### config.mk
export PLATFORM = ihp-sg13g2
export DESIGN_NAME = td_mac_accumulator
export DESIGN_NICKNAME = d
export VERILOG_FILES = /design/src/rtl/td_mac_accumulator_pkg.sv /design/src/rtl/td_mac_accumulator_sat_adder.sv /design/src/rtl/td_mac_accumulator.sv
export SDC_FILE = /design/constraint.sdc
export NUM_CORES = 1
export LEC_CHECK = 0
export BUFFER_PORTS_ARGS = -buffer_cell sg13g2_buf_1
export CORE_UTILIZATION = 45
export CTS_CLUSTER_DIAMETER = 200
export CTS_CLUSTER_SIZE = 8
export DETAILED_ROUTE_END_ITERATION = 12
export PLACE_DENSITY = 0.63
export SYNTH_ARGS = -nofsm -noshare
export SYNTH_HDL_FRONTEND = slang
export SYNTH_HIERARCHICAL = 1
export SYNTH_SLANG_ARGS = --single-unit
export TNS_END_PERCENT = 1
### constraint.sdc
create_clock -name clk -period 1.4 [get_ports clk]
set_input_delay 0.21 -clock clk [delete_from_list [all_inputs] [get_ports clk]]
set_output_delay 0.21 -clock clk [all_outputs]
set_load 0.005 [all_outputs]
### src/rtl/td_mac_accumulator_pkg.sv
// Shared definitions for the time-domain MAC accumulator.
// State encodings are fixed so the multiplier side can decode them in debug.
package td_mac_accumulator_pkg;

  typedef enum logic [1:0] {
    ST_IDLE = 2'd0,
    ST_ACC  = 2'd1,
    ST_HOLD = 2'd2
  } state_t;

endpackage

### src/rtl/td_mac_accumulator_sat_adder.sv
// Combinational saturating unsigned adder: A_W-bit a plus B_W-bit b, clamps
// to all-ones on carry-out. Requires A_W > B_W.
module sat_adder #(
  parameter int A_W = 8,
  parameter int B_W = 2
) (
  input  logic [A_W-1:0] i_a,
  input  logic [B_W-1:0] i_b,
  output logic [A_W-1:0] o_sum,
  output logic           o_ovf
);

  logic [A_W:0] w_full;

  assign w_full = {1'b0, i_a} + {{(A_W + 1 - B_W){1'b0}}, i_b};
  assign o_ovf  = w_full[A_W];
  assign o_sum  = o_ovf ? {A_W{1'b1}} : w_full[A_W-1:0];

endmodule

### src/rtl/td_mac_accumulator.sv
// Sums VEC_LEN TDC product codes per frame into a saturating accumulator and
// hands the result out through a one-deep valid/ready buffer.
//
// state | meaning
// IDLE  | waiting for start; buffer may still hold the previous result
// ACC   | accepting products (prod_ready=1)
// HOLD  | frame done, final sum parked in acc until the buffer frees
module td_mac_accumulator
  import td_mac_accumulator_pkg::*;
#(
  parameter int N_BIT   = 2,
  parameter int ACC_W   = 8,
  parameter int VEC_LEN = 4
) (
  input  logic             clk,
  input  logic             rst_n,
  input  logic             i_start,
  input  logic [N_BIT-1:0] i_prod_in,
  input  logic             i_prod_valid,
  output logic             o_prod_ready,
  output logic             o_busy,
  output logic [ACC_W-1:0] o_sum_out,
  output logic             o_sum_valid,
  input  logic             i_sum_ready,
  output logic             o_sat_flag,
  output logic             o_overrun
);

  localparam int               CNT_W    = $clog2(VEC_LEN) + 1;
  localparam logic [CNT_W-1:0] LAST_CNT = CNT_W'(VEC_LEN - 1);

  state_t           r_state, w_state_nxt;
  logic [1:0]       r_rst_sync;
  logic             w_rst_n;
  logic [ACC_W-1:0] r_acc, r_sum;
  logic [CNT_W-1:0] r_cnt;
  logic             r_fsat, r_sum_valid, r_sat, r_overrun;
  logic             w_accept, w_last, w_buf_free, w_load, w_add_ovf, w_load_sat;
  logic [ACC_W-1:0] w_add_sum, w_load_val;

  // Assert asynchronously, release on the second clk edge after rst_n rises.
  always_ff @(posedge clk or negedge rst_n) begin
    if (!rst_n) r_rst_sync <= 2'b00;
    else        r_rst_sync <= {r_rst_sync[0], 1'b1};
  end
  assign w_rst_n = r_rst_sync[1];

  sat_adder #(.A_W(ACC_W), .B_W(N_BIT)) u_sat_adder (
    .i_a   (r_acc),
    .i_b   (i_prod_in),
    .o_sum (w_add_sum),
    .o_ovf (w_add_ovf)
  );

  assign w_accept   = i_prod_valid && (r_state == ST_ACC);
  assign w_last     = w_accept && (r_cnt == LAST_CNT);
  assign w_buf_free = !r_sum_valid || i_sum_ready;

  always_ff @(posedge clk or negedge w_rst_n) begin
    if (!w_rst_n) r_state <= ST_IDLE;
    else          r_state <= w_state_nxt;
  end

  always_comb begin
    w_state_nxt = r_state;
    w_load      = 1'b0;
    w_load_val  = r_acc;
    w_load_sat  = r_fsat;
    case (r_state)
      ST_IDLE: if (i_start) w_state_nxt = ST_ACC;
      ST_ACC: begin
        if (w_last) begin
          // Final product bypasses acc so the buffer loads on the last-accept edge.
          w_load_val = w_add_sum;
          w_load_sat = r_fsat | w_add_ovf;
          if (w_buf_free) begin
            w_load      = 1'b1;
            w_state_nxt = ST_IDLE;
          end else begin
            w_state_nxt = ST_HOLD;
          end
        end
      end
      ST_HOLD: begin
        if (w_buf_free) begin
          w_load      = 1'b1;
          w_state_nxt = ST_IDLE;
        end
      end
      default: w_state_nxt = ST_IDLE;
    endcase
  end

  always_ff @(posedge clk or negedge w_rst_n) begin
    if (!w_rst_n) begin
      r_acc       <= '0;
      r_cnt       <= '0;
      r_fsat      <= 1'b0;
      r_overrun   <= 1'b0;
      r_sum       <= '0;
      r_sat       <= 1'b0;
      r_sum_valid <= 1'b0;
    end else begin
      if (r_state == ST_IDLE && i_start) begin
        r_acc     <= '0;
        r_cnt     <= '0;
        r_fsat    <= 1'b0;
        r_overrun <= 1'b0;
      end
      if (w_accept) begin
        r_acc  <= w_add_sum;
        r_cnt  <= r_cnt + CNT_W'(1);
        r_fsat <= r_fsat | w_add_ovf;
      end
      if (r_state == ST_HOLD && i_prod_valid) r_overrun <= 1'b1;
      if (w_load) begin
        r_sum       <= w_load_val;
        r_sat       <= w_load_sat;
        r_sum_valid <= 1'b1;
      end else if (r_sum_valid && i_sum_ready) begin
        r_sum_valid <= 1'b0;
      end
    end
  end

  assign o_prod_ready = (r_state == ST_ACC);
  assign o_busy       = (r_state != ST_IDLE);
  assign o_sum_out    = r_sum;
  assign o_sum_valid  = r_sum_valid;
  assign o_sat_flag   = r_sat;
  assign o_overrun    = r_overrun;

endmodule

==> results.json, run 1 <==
{
  "die_area_um2": 12300,
  "slowest_stage": "dfrbpq_1",
  "critPathRequiredTime_ns": 1.19,
  "grt_start_max_net_pins": 9,
  "antenna_found_initial": 0,
  "syn_to_final_growth_pct": 11.4,
  "final_cell_mix": "buf_1, dfrbpq_1, inv_1, nand2_1, nor2_1",
  "layout_commonest_cell": "buf_1",
  "cts.repair.resized": 0,
  "dr.pass1.iters": 4,
  "yosysWarnings": 4,
  "ys_ff_latch": 27,
  "min_period_over_period_pct": 86.2,
  "syn_area_per_cell_um2": 15.6,
  "power_w": 0.00243,
  "start_kind": "flip-flop",
  "gp_congestion": 0.468,
  "slew_headroom_pct": 88.6,
  "worst_path_dominant_cell_family": "buffers and inverters",
  "clk-insertion-delay-late_ns": 0.20,
  "rsz0062_at_grt": "false",
  "yosysSeqAreaShare_pct": 50.8,
  "cts_tree": "built",
  "wl_mm": 4.41,
  "vias": 1241,
  "crit_chain": "buf_1, inv_1, buf_2, nand2_1, buf_1",
  "cts_made_buffers": 5,
  "drv_slew": 0,
  "start_util_pct": 48.1,
  "rows": 19,
  "io_pins": 20,
  "fin_skew_ns": 0.00604,
  "stdcell_count": 204,
  "dp.cells": 198,
  "final_nets": 212,
  "postCtsHoldBufs": 0,
  "drive_gt1_share_pct": 5.39,
  "syn_nets": 174,
  "grt_pass1_wl_mm": 7.43,
  "antenna_left": 0,
  "n_antenna_cell": 0,
  "slowest_delay_ns": 0.23,
  "dpl.hpwl_mm": 3.51,
  "worst_setup_path_end_kind": "primary output",
  "syn_inst": 167,
  "fin_crit_ns": 1.21,
  "drv_fanout": 0,
  "outcome": "completed",
  "cts_root_buffer": "buf_4",
  "p_per_area_nw_per_um2": 837,
  "ir_drop_uv": 5640,
  "leakage_nw": 167,
  "vias_per_cell": 6.08,
  "setup_viol": 0,
  "die_w_um": 111,
  "portBuffers": 19,
  "synth_cell_types": 26,
  "worst_slew_pin_slew_ns": 0.287,
  "max_clock_freq_ghz": 0.829,
  "crit_fanout": 7,
  "max_cap_violations": 0,
  "grt_pass1_vias": 1265,
  "routedWlPerCell_um": 21.6,
  "cts_sinks": 27,
  "grt_usage_pct": 5.35,
  "core_um2": 5410,
  "netlist_area_um2": 2600,
  "grt.overflow.total": 0,
  "clk_pin_slew_ns": 0.05,
  "path_buf_inv": 4,
  "taps": 0,
  "path_common_cell": "buf_1",
  "min_path_type": "in2async",
  "hold_viol": 0,
  "h-tree-depth": 2,
  "die_y_um": 111,
  "cts.path.max_buffers": 2,
  "drtIter0Drc": 78,
  "drc": 0,
  "setup_tns_ns": 0,
  "worstPathArrival_ns": 1.00,
  "cts_setup_buffers": 0,
  "worstSetupPathType": "reg2out"
}
-- worst reg2reg max path: stages (launching register included) --
cell and delay (ns):
dfrbpq_1 0.26, and3_1 0.14, a22oi_1 0.15, nand2b_2 0.19
inv_2 0.05, a21o_1 0.08, inv_1 0.03, a221oi_1 0.14
-- synth_stat cells --
| library cell | count | area [µm²] |
|---|---|---|
| xnor2_1 | 3 | 43.5 |
| buf_4 | 1 | 14.5 |
| nor4_2 | 1 | 21.8 |
| nor2_1 | 16 | 116 |
| nand2_1 | 20 | 145 |
| and2_1 | 2 | 18.1 |
| nor2b_1 | 3 | 27.2 |
| nand2b_2 | 1 | 14.5 |
| tiehi | 1 | 7.26 |
| a22oi_1 | 11 | 119 |
| mux2_1 | 4 | 72.6 |
| and3_1 | 3 | 38.1 |
| buf_1 | 3 | 21.8 |
| a21oi_1 | 9 | 81.6 |
| nor3_1 | 2 | 18.1 |
| nand3_1 | 2 | 18.1 |
| nand2b_1 | 2 | 18.1 |
| nand3b_1 | 1 | 12.7 |
| a21o_1 | 3 | 38.1 |
| dfrbpq_1 | 27 | 1320 |
| inv_1 | 25 | 136 |
| a221oi_1 | 9 | 131 |
| or2_2 | 1 | 10.9 |
| nor2b_2 | 1 | 12.7 |
| o21ai_1 | 15 | 136 |
| inv_2 | 1 | 7.26 |
-- cell families after synthesis --
logic type      after synthesis  synth area share (%)
flops                        27                  50.8
buf+inv                      30                  6.90
other cells                   1                 0.279
xor+xnor                      3                  1.67
mux                           4                  2.79
compound gates               47                  19.4
simple gates                 55                  18.1
-- layer usage --
metal	up-vias	track usage [%]	wire [µm]
Metal1	667	-	-
Metal2	547	13.3	2340
Metal3	27	8.65	2000
Metal4	0	0	64
Metal5	-	0	0
-- cell type report --
class,count,area (µm²)
clock buffer,5,72.6
sequential,27,1320
clock inverter,1,5.44
multi-input combinational,109,1090
timing repair buffer,35,256
tie,1,7.26
inverter,26,143
fill,322,2510
-- per-stage QoR --
stage	utilization (%)	worst slack, ns	hold WS, ns	cell area, µm²
after global routing	53.6	0.0697	0.198	2900
after CTS	53.6	0.168	0.200	2900
final	53.6	0.193	0.199	2900
after floorplan	-	0.331	0.184	2600
after detailed placement	52.2	0.147	0.187	2820
after global placement	52.2	0.176	0.186	2820
-- power breakdown --
part           internal [W]  switching [W]
Sequential          0.00138       0.000137
Clock              0.000134       0.000160
Combinational      0.000284       0.000326
Total               0.00180       0.000624
-- state kept, by name (all words and copies together) (netlist names) --
register / cells
o_sum_out: 8
r_acc: 8
r_cnt: 3
r_rst_sync: 2
r_state: 2
o_overrun: 1
o_sat_flag: 1
o_sum_valid: 1
r_fsat: 1
-- path summary, 6_finish.rpt --
kind	startpoint	to	slack (ns)	cells after the start
worst max-delay path	r_state[0]	o_busy	0.19	5
worst min-delay path	rst_n	r_rst_sync[1]	0.20	1
worst max register to register	r_acc[1]	o_sum_out[0]	0.22	7
worst min register to register	r_rst_sync[0]	r_rst_sync[1]	0.20	0
max in group asynchronous	r_rst_sync[1]	r_cnt[2]	0.66	1
min in group clk	r_rst_sync[0]	r_rst_sync[1]	0.20	0
Power figures use the tool's default switching activity.
==> run 2, diff against run 1 <==
--- a/config.mk
+++ b/config.mk
@@ -5,7 +5,9 @@
 export SDC_FILE = /design/constraint.sdc
 export NUM_CORES = 1
 export LEC_CHECK = 0
+export ABC_AREA = 1
 export BUFFER_PORTS_ARGS = -buffer_cell sg13g2_buf_1
+export CORE_MARGIN = 22
 export CORE_UTILIZATION = 45
 export CTS_CLUSTER_DIAMETER = 200
 export CTS_CLUSTER_SIZE = 8
==> results.json, run 2 <==
{
  "whs_path_depth": 3,
  "vias_per_cell": 5.51,
  "dpl.hpwl_mm": 3.32,
  "worst_slew_pin_slew_ns": 0.271,
  "syn_to_final_growth_pct": 12.2,
  "netlist_area_um2": 2610,
  "n_antenna_cell": 0,
  "die_w_um": 120,
  "layout_commonest_cell": "nand2_1",
  "cts_made_buffers": 5,
  "worstPathArrival_ns": 1.35,
  "busiest_layer": "Metal2",
  "die_y_um": 120,
  "worst_setup_path_end_kind": "flip-flop",
  "reg2regPathDepth": 11,
  "synth.top_cells.by_area": "dfrbpq_1, nand2_1, nand2_2",
  "worstSetupPathType": "reg2reg",
  "syn_area_per_cell_um2": 14.4,
  "metal4_usage_pct": 0,
  "min_path_type": "in2reg",
  "synth_cell_types": 20,
  "max_clock_freq_ghz": 0.782,
  "yosysTopAreaCell": "dfrbpq_1",
  "drv_fanout": 0,
  "synth_comb_area_leader": "simple AND/OR/NAND/NOR gates",
  "gp_congestion": 0.487,
  "synth-simple-area-share_pct": 33.5,
  "yosysSeqAreaShare_pct": 50.7,
  "cts_tree": "built",
  "n_fill_cell": 347,
  "hold_viol": 0,
  "fin_skew_ns": 0.00634,
  "final_cell_mix": "nand2_1, buf_1, dfrbpq_1, inv_1, nand2_2",
  "ys_ff_latch": 27,
  "yosys.area_share.xor_xnor_pct": 2.78,
  "setup_viol": 0,
  "p_per_area_nw_per_um2": 793,
  "grt.overflow.total": 0,
  "antenna_left": 0,
  "yosys-top-cells-count": "nand2_1, dfrbpq_1, inv_1",
  "synth_compound_area_share_pct": 6.54,
  "grt_use_metal3_pct": 7.28,
  "rsz0062_at_grt": "false",
  "grt_pass1_wl_mm": 7.30,
  "max_cap_violations": 0,
  "syn_nets": 188,
  "taps": 0,
  "use_metal2_pct": 11.2,
  "synth.most_common_cell": "nand2_1",
  "synth_top_area_share_pct": 50.7,
  "outcome": "completed",
  "dpl_cell_area_um2": 2820,
  "portBuffers": 19,
  "clk_pin_slew_ns": 0.05,
  "leakage_nw": 163,
  "stdcell_area_um2": 2920,
  "hold_slack_ns": 0.192,
  "drtIter0Drc": 109,
  "ir_drop_uv": 8730,
  "wl_mm": 4.24,
  "final_nets": 229,
  "ys.flop_type": "dfrbpq_1",
  "clk-insertion-delay-late_ns": 0.20,
  "postCtsHoldBufs": 0,
  "drc": 0,
  "drive_gt1_share_pct": 13.6,
  "routedWlPerCell_um": 19.2,
  "antenna_found_initial": 0,
  "grt_usage_pct": 4.50,
  "io_pins": 20,
  "dr.pass1.iters": 4,
  "min_period_over_period_pct": 91.3,
  "drv_slew": 0,
  "grt_pass1_vias": 1306,
  "grt_start_max_net_pins": 9,
  "cts_sinks": 27,
  "synthMuxAreaShare_pct": 0,
  "rows": 19,
  "cts_root_buffer": "buf_4",
  "final_core_util_pct": 53.7,
  "crit_fanout": 7,
  "syn_inst": 181,
  "start_kind": "flip-flop",
  "critPathRequiredTime_ns": 1.48,
  "fin_crit_ns": 1.28,
  "die_area_um2": 14400,
  "cts.path.max_buffers": 2,
  "core_um2": 5450,
  "vias": 1218,
  "slew_headroom_pct": 89.2,
  "yosysWarnings": 4,
  "start_util_pct": 47.9,
  "h-tree-depth": 2
}
## run 2: repair_timing
item | CTS | global route
setup buffers | 0 | 2
resized for setup | 0 | 2
endpoints found under the setup margin | 0 | 14
## run 2: cell families after synthesis
group / Yosys count
other cells: 1
xor+xnor: 5
buf+inv: 25
compound gates: 18
flops: 27
simple gates: 105
## run 2: path summary, 6_finish.rpt
check	slack [ns]	startpoint	endpoint
min reg2reg	0.20	r_rst_sync[0]	r_rst_sync[1]
max reg2reg	0.12	r_acc[0]	o_sum_out[0]
max in group asynchronous	0.71	r_rst_sync[1]	r_state[1]
min	0.19	i_prod_valid	o_overrun
min in group asynchronous	0.20	rst_n	r_rst_sync[0]
max	0.12	r_acc[0]	o_sum_out[0]
## run 2: critical path, stage by stage (launching register included)
cell and delay, ns:
dfrbpq_2 0.20, nand2_2 0.06, o21ai_1 0.12, nand3_1 0.13, nor3_2 0.13, nand3_1 0.10, buf_4 0.11, nand2_1 0.06
nand3_1 0.10, nand2_1 0.07, nand2_1 0.06, nand2_1 0.04
## run 2: stage by stage
stage / power, W / setup TNS, ns / instances / setup slack [ns]
2_1_floorplan: 0.00183 / 0 / 181 / 0.0340
3_3_place_gp: 0.00201 / 0 / 213 / 0.0247
3_5_place_dp: 0.00202 / -0.105 / 213 / -0.0309
4_1_cts: 0.00232 / 0 / 219 / 0.0269
5_1_grt: 0.00247 / 0 / 221 / 0.000309
6_report: 0.00232 / 0 / 221 / 0.122
## run 2: final cells by class
type                    instances  area [µm²]  area share, %
clock buffers                   5        72.6           2.48
inverters                      23         127           4.34
repair buffers                 36         269           9.18
clock inverters                 1        5.44          0.186
multi-input cells             128        1120           38.2
flip-flops and latches         27        1330           45.3
tie cells                       1        7.26          0.248
## run 2: per-layer routing
| metal | vias up | routed length [µm] |
|---|---|---|
| Metal1 | 660 | - |
| Metal2 | 543 | 2170 |
| Metal3 | 15 | 2020 |
| Metal4 | 0 | 58 |
| Metal5 | - | 0 |
## run 2: power by group
part	internal [W]	switching, W	total [W]
Sequential	0.00133	0.0000861	0.00142
Combinational	0.000241	0.000366	0.000607
Clock	0.000134	0.000160	0.000295
Total	0.00171	0.000612	0.00232
==> run 3, diff against run 2 <==
--- a/config.mk
+++ b/config.mk
@@ -12,7 +12,7 @@
 export CTS_CLUSTER_DIAMETER = 200
 export CTS_CLUSTER_SIZE = 8
 export DETAILED_ROUTE_END_ITERATION = 12
-export PLACE_DENSITY = 0.63
+export PLACE_DENSITY = 0.65
 export SYNTH_ARGS = -nofsm -noshare
 export SYNTH_HDL_FRONTEND = slang
 export SYNTH_HIERARCHICAL = 1
==> constraint.sdc (replaced) <==
create_clock -name clk -period 1.15 [get_ports clk]
set_input_delay 0.1725 -clock clk [delete_from_list [all_inputs] [get_ports clk]]
set_output_delay 0.1725 -clock clk [all_outputs]
set_load 0.005 [all_outputs]
==> results.json, run 3 (synthesis results as in run 2) <==
{
  "die_y_um": 120,
  "cts_made_buffers": 5,
  "antenna_left": 0,
  "start_util_pct": 47.9,
  "die_area_um2": 14400,
  "gp_congestion": 0.484,
  "slew_headroom_pct": 90.8,
  "io_pins": 20,
  "setup_slack_ns": -0.0706,
  "pre_cts_ws_ns": -0.161,
  "drv_slew": 0,
  "final_nets": 239,
  "fin_crit_ns": 1.22,
  "worst_slew_pin_slew_ns": 0.230,
  "n_antenna_cell": 0,
  "hold_viol": 0,
  "seq_area_um2": 1330,
  "syn_to_final_growth_pct": 15.9,
  "min_path_type": "in2async",
  "portBuffers": 19,
  "worst_setup_path_end_kind": "flip-flop",
  "drive_gt1_share_pct": 14.2,
  "worstPathArrival_ns": 1.30,
  "vias": 1236,
  "drtIter0Drc": 56,
  "worstSetupPathType": "reg2reg",
  "leakage_nw": 165,
  "vias_per_cell": 5.30,
  "max_clock_freq_ghz": 0.819,
  "crit_fanout": 7,
  "dr.pass1.iters": 4,
  "drc": 0,
  "setup_viol": 11,
  "rows": 19,
  "failed_checks": "setup timing",
  "p_per_area_nw_per_um2": 943,
  "antenna_found_initial": 0,
  "cts_tree": "built",
  "fin_skew_ns": 0.00523,
  "grt.overflow.total": 0,
  "drt-metal2-wl_mm": 2.16,
  "n_fill_cell": 315,
  "max_cap_violations": 0,
  "metal3RoutedLength_mm": 2.00,
  "cts_sinks": 27,
  "start_kind": "flip-flop",
  "final_cell_mix": "nand2_1, buf_1, dfrbpq_1, inv_1, nand2_2",
  "grt_usage_pct": 4.42,
  "dpl.hpwl_mm": 3.39,
  "postCtsHoldBufs": 0,
  "outcome": "complete, but fails checks",
  "rsz0062_at_grt": "true",
  "die_w_um": 120,
  "grt_pass1_vias": 1306,
  "dp.cells": 225,
  "routedWlPerCell_um": 17.9,
  "drv_fanout": 0,
  "stdcell_count": 233,
  "grt_start_max_net_pins": 9,
  "min_period_over_period_pct": 106,
  "cts_setup_buffers": 0,
  "h-tree-depth": 2,
  "reg2regPathDepth": 11,
  "ir_drop_uv": 8580,
  "critPathRequiredTime_ns": 1.23,
  "wl_metal4_um": 16,
  "wl_mm": 4.18,
  "cts_root_buffer": "buf_4",
  "core_um2": 5450,
  "clk-insertion-delay-late_ns": 0.19,
  "grt_pass1_wl_mm": 7.24,
  "layout_commonest_cell": "nand2_1",
  "clk_pin_slew_ns": 0.05,
  "multi_input_area_um2": 1120,
  "cts.path.max_buffers": 2,
  "taps": 0
}
[run 3: power by group]
part	switching (W)	internal, W	total [W]
registers	0.0000971	0.00162	0.00172
clock network	0.000195	0.000183	0.000378
logic	0.000445	0.000308	0.000753
total	0.000738	0.00211	0.00285
[run 3: worst paths after layout]
| kind | startpoint | to | slack, ns |
|---|---|---|---|
| max | r_acc[0] | o_sum_out[3] | -0.07 |
| min | rst_n | r_rst_sync[1] | 0.16 |
| max reg2reg | r_acc[0] | o_sum_out[3] | -0.07 |
| min reg2reg | r_rst_sync[0] | r_rst_sync[1] | 0.20 |
| max in group asynchronous | r_rst_sync[1] | r_fsat | 0.40 |
| min in group clk | i_prod_valid | o_overrun | 0.17 |
[run 3: what timing repair did]
action                     in CTS  in global routing
gates cloned                    0                  0
setup endpoints to repair      17                 18
gates resized for setup         2                  1
pin swaps                       7                  4
[run 3: worst max-delay path: stages, from the launching register on]
cell and delay (ns):
dfrbpq_2 0.20, nand2_2 0.05, o21ai_1 0.12, nand3_1 0.14, nor3_2 0.11, nand3_1 0.11
buf_4 0.12, nand2_1 0.06, nand3_1 0.07, nand2_1 0.05, nand2_1 0.05, nand2_1 0.04
[run 3: final cells by class]
class                   count  share of cell area (%)
repair buffers             46                    11.4
clock buffers               7                    2.88
flip-flops and latches     27                    43.9
multi-input cells         128                    37.2
inverters                  23                    4.20
tie cells                   1                   0.240
clock inverters             1                   0.180
[run 3: stage by stage]
step           util [%]  power (W)  hold WS [ns]  setup TNS [ns]  instance area (µm²)
3_3_place_gp       53.6    0.00248         0.190          -0.969                 2920
5_1_grt            55.5    0.00302         0.148           -2.49                 3020
6_report           55.5    0.00285         0.160          -0.530                 3020
3_5_place_dp       53.6    0.00249         0.193           -1.74                 2920
2_1_floorplan         -    0.00223         0.184           -2.26                 2610
4_1_cts            55.4    0.00288         0.155          -0.488                 3020
[run 3: per-layer routing]
layer | share of wire, % | global-route usage, %
Metal2 | 52 | 10.6
Metal3 | 48 | 7.48
Metal4 | 0.38 | 0
Metal5 | 0 | 0
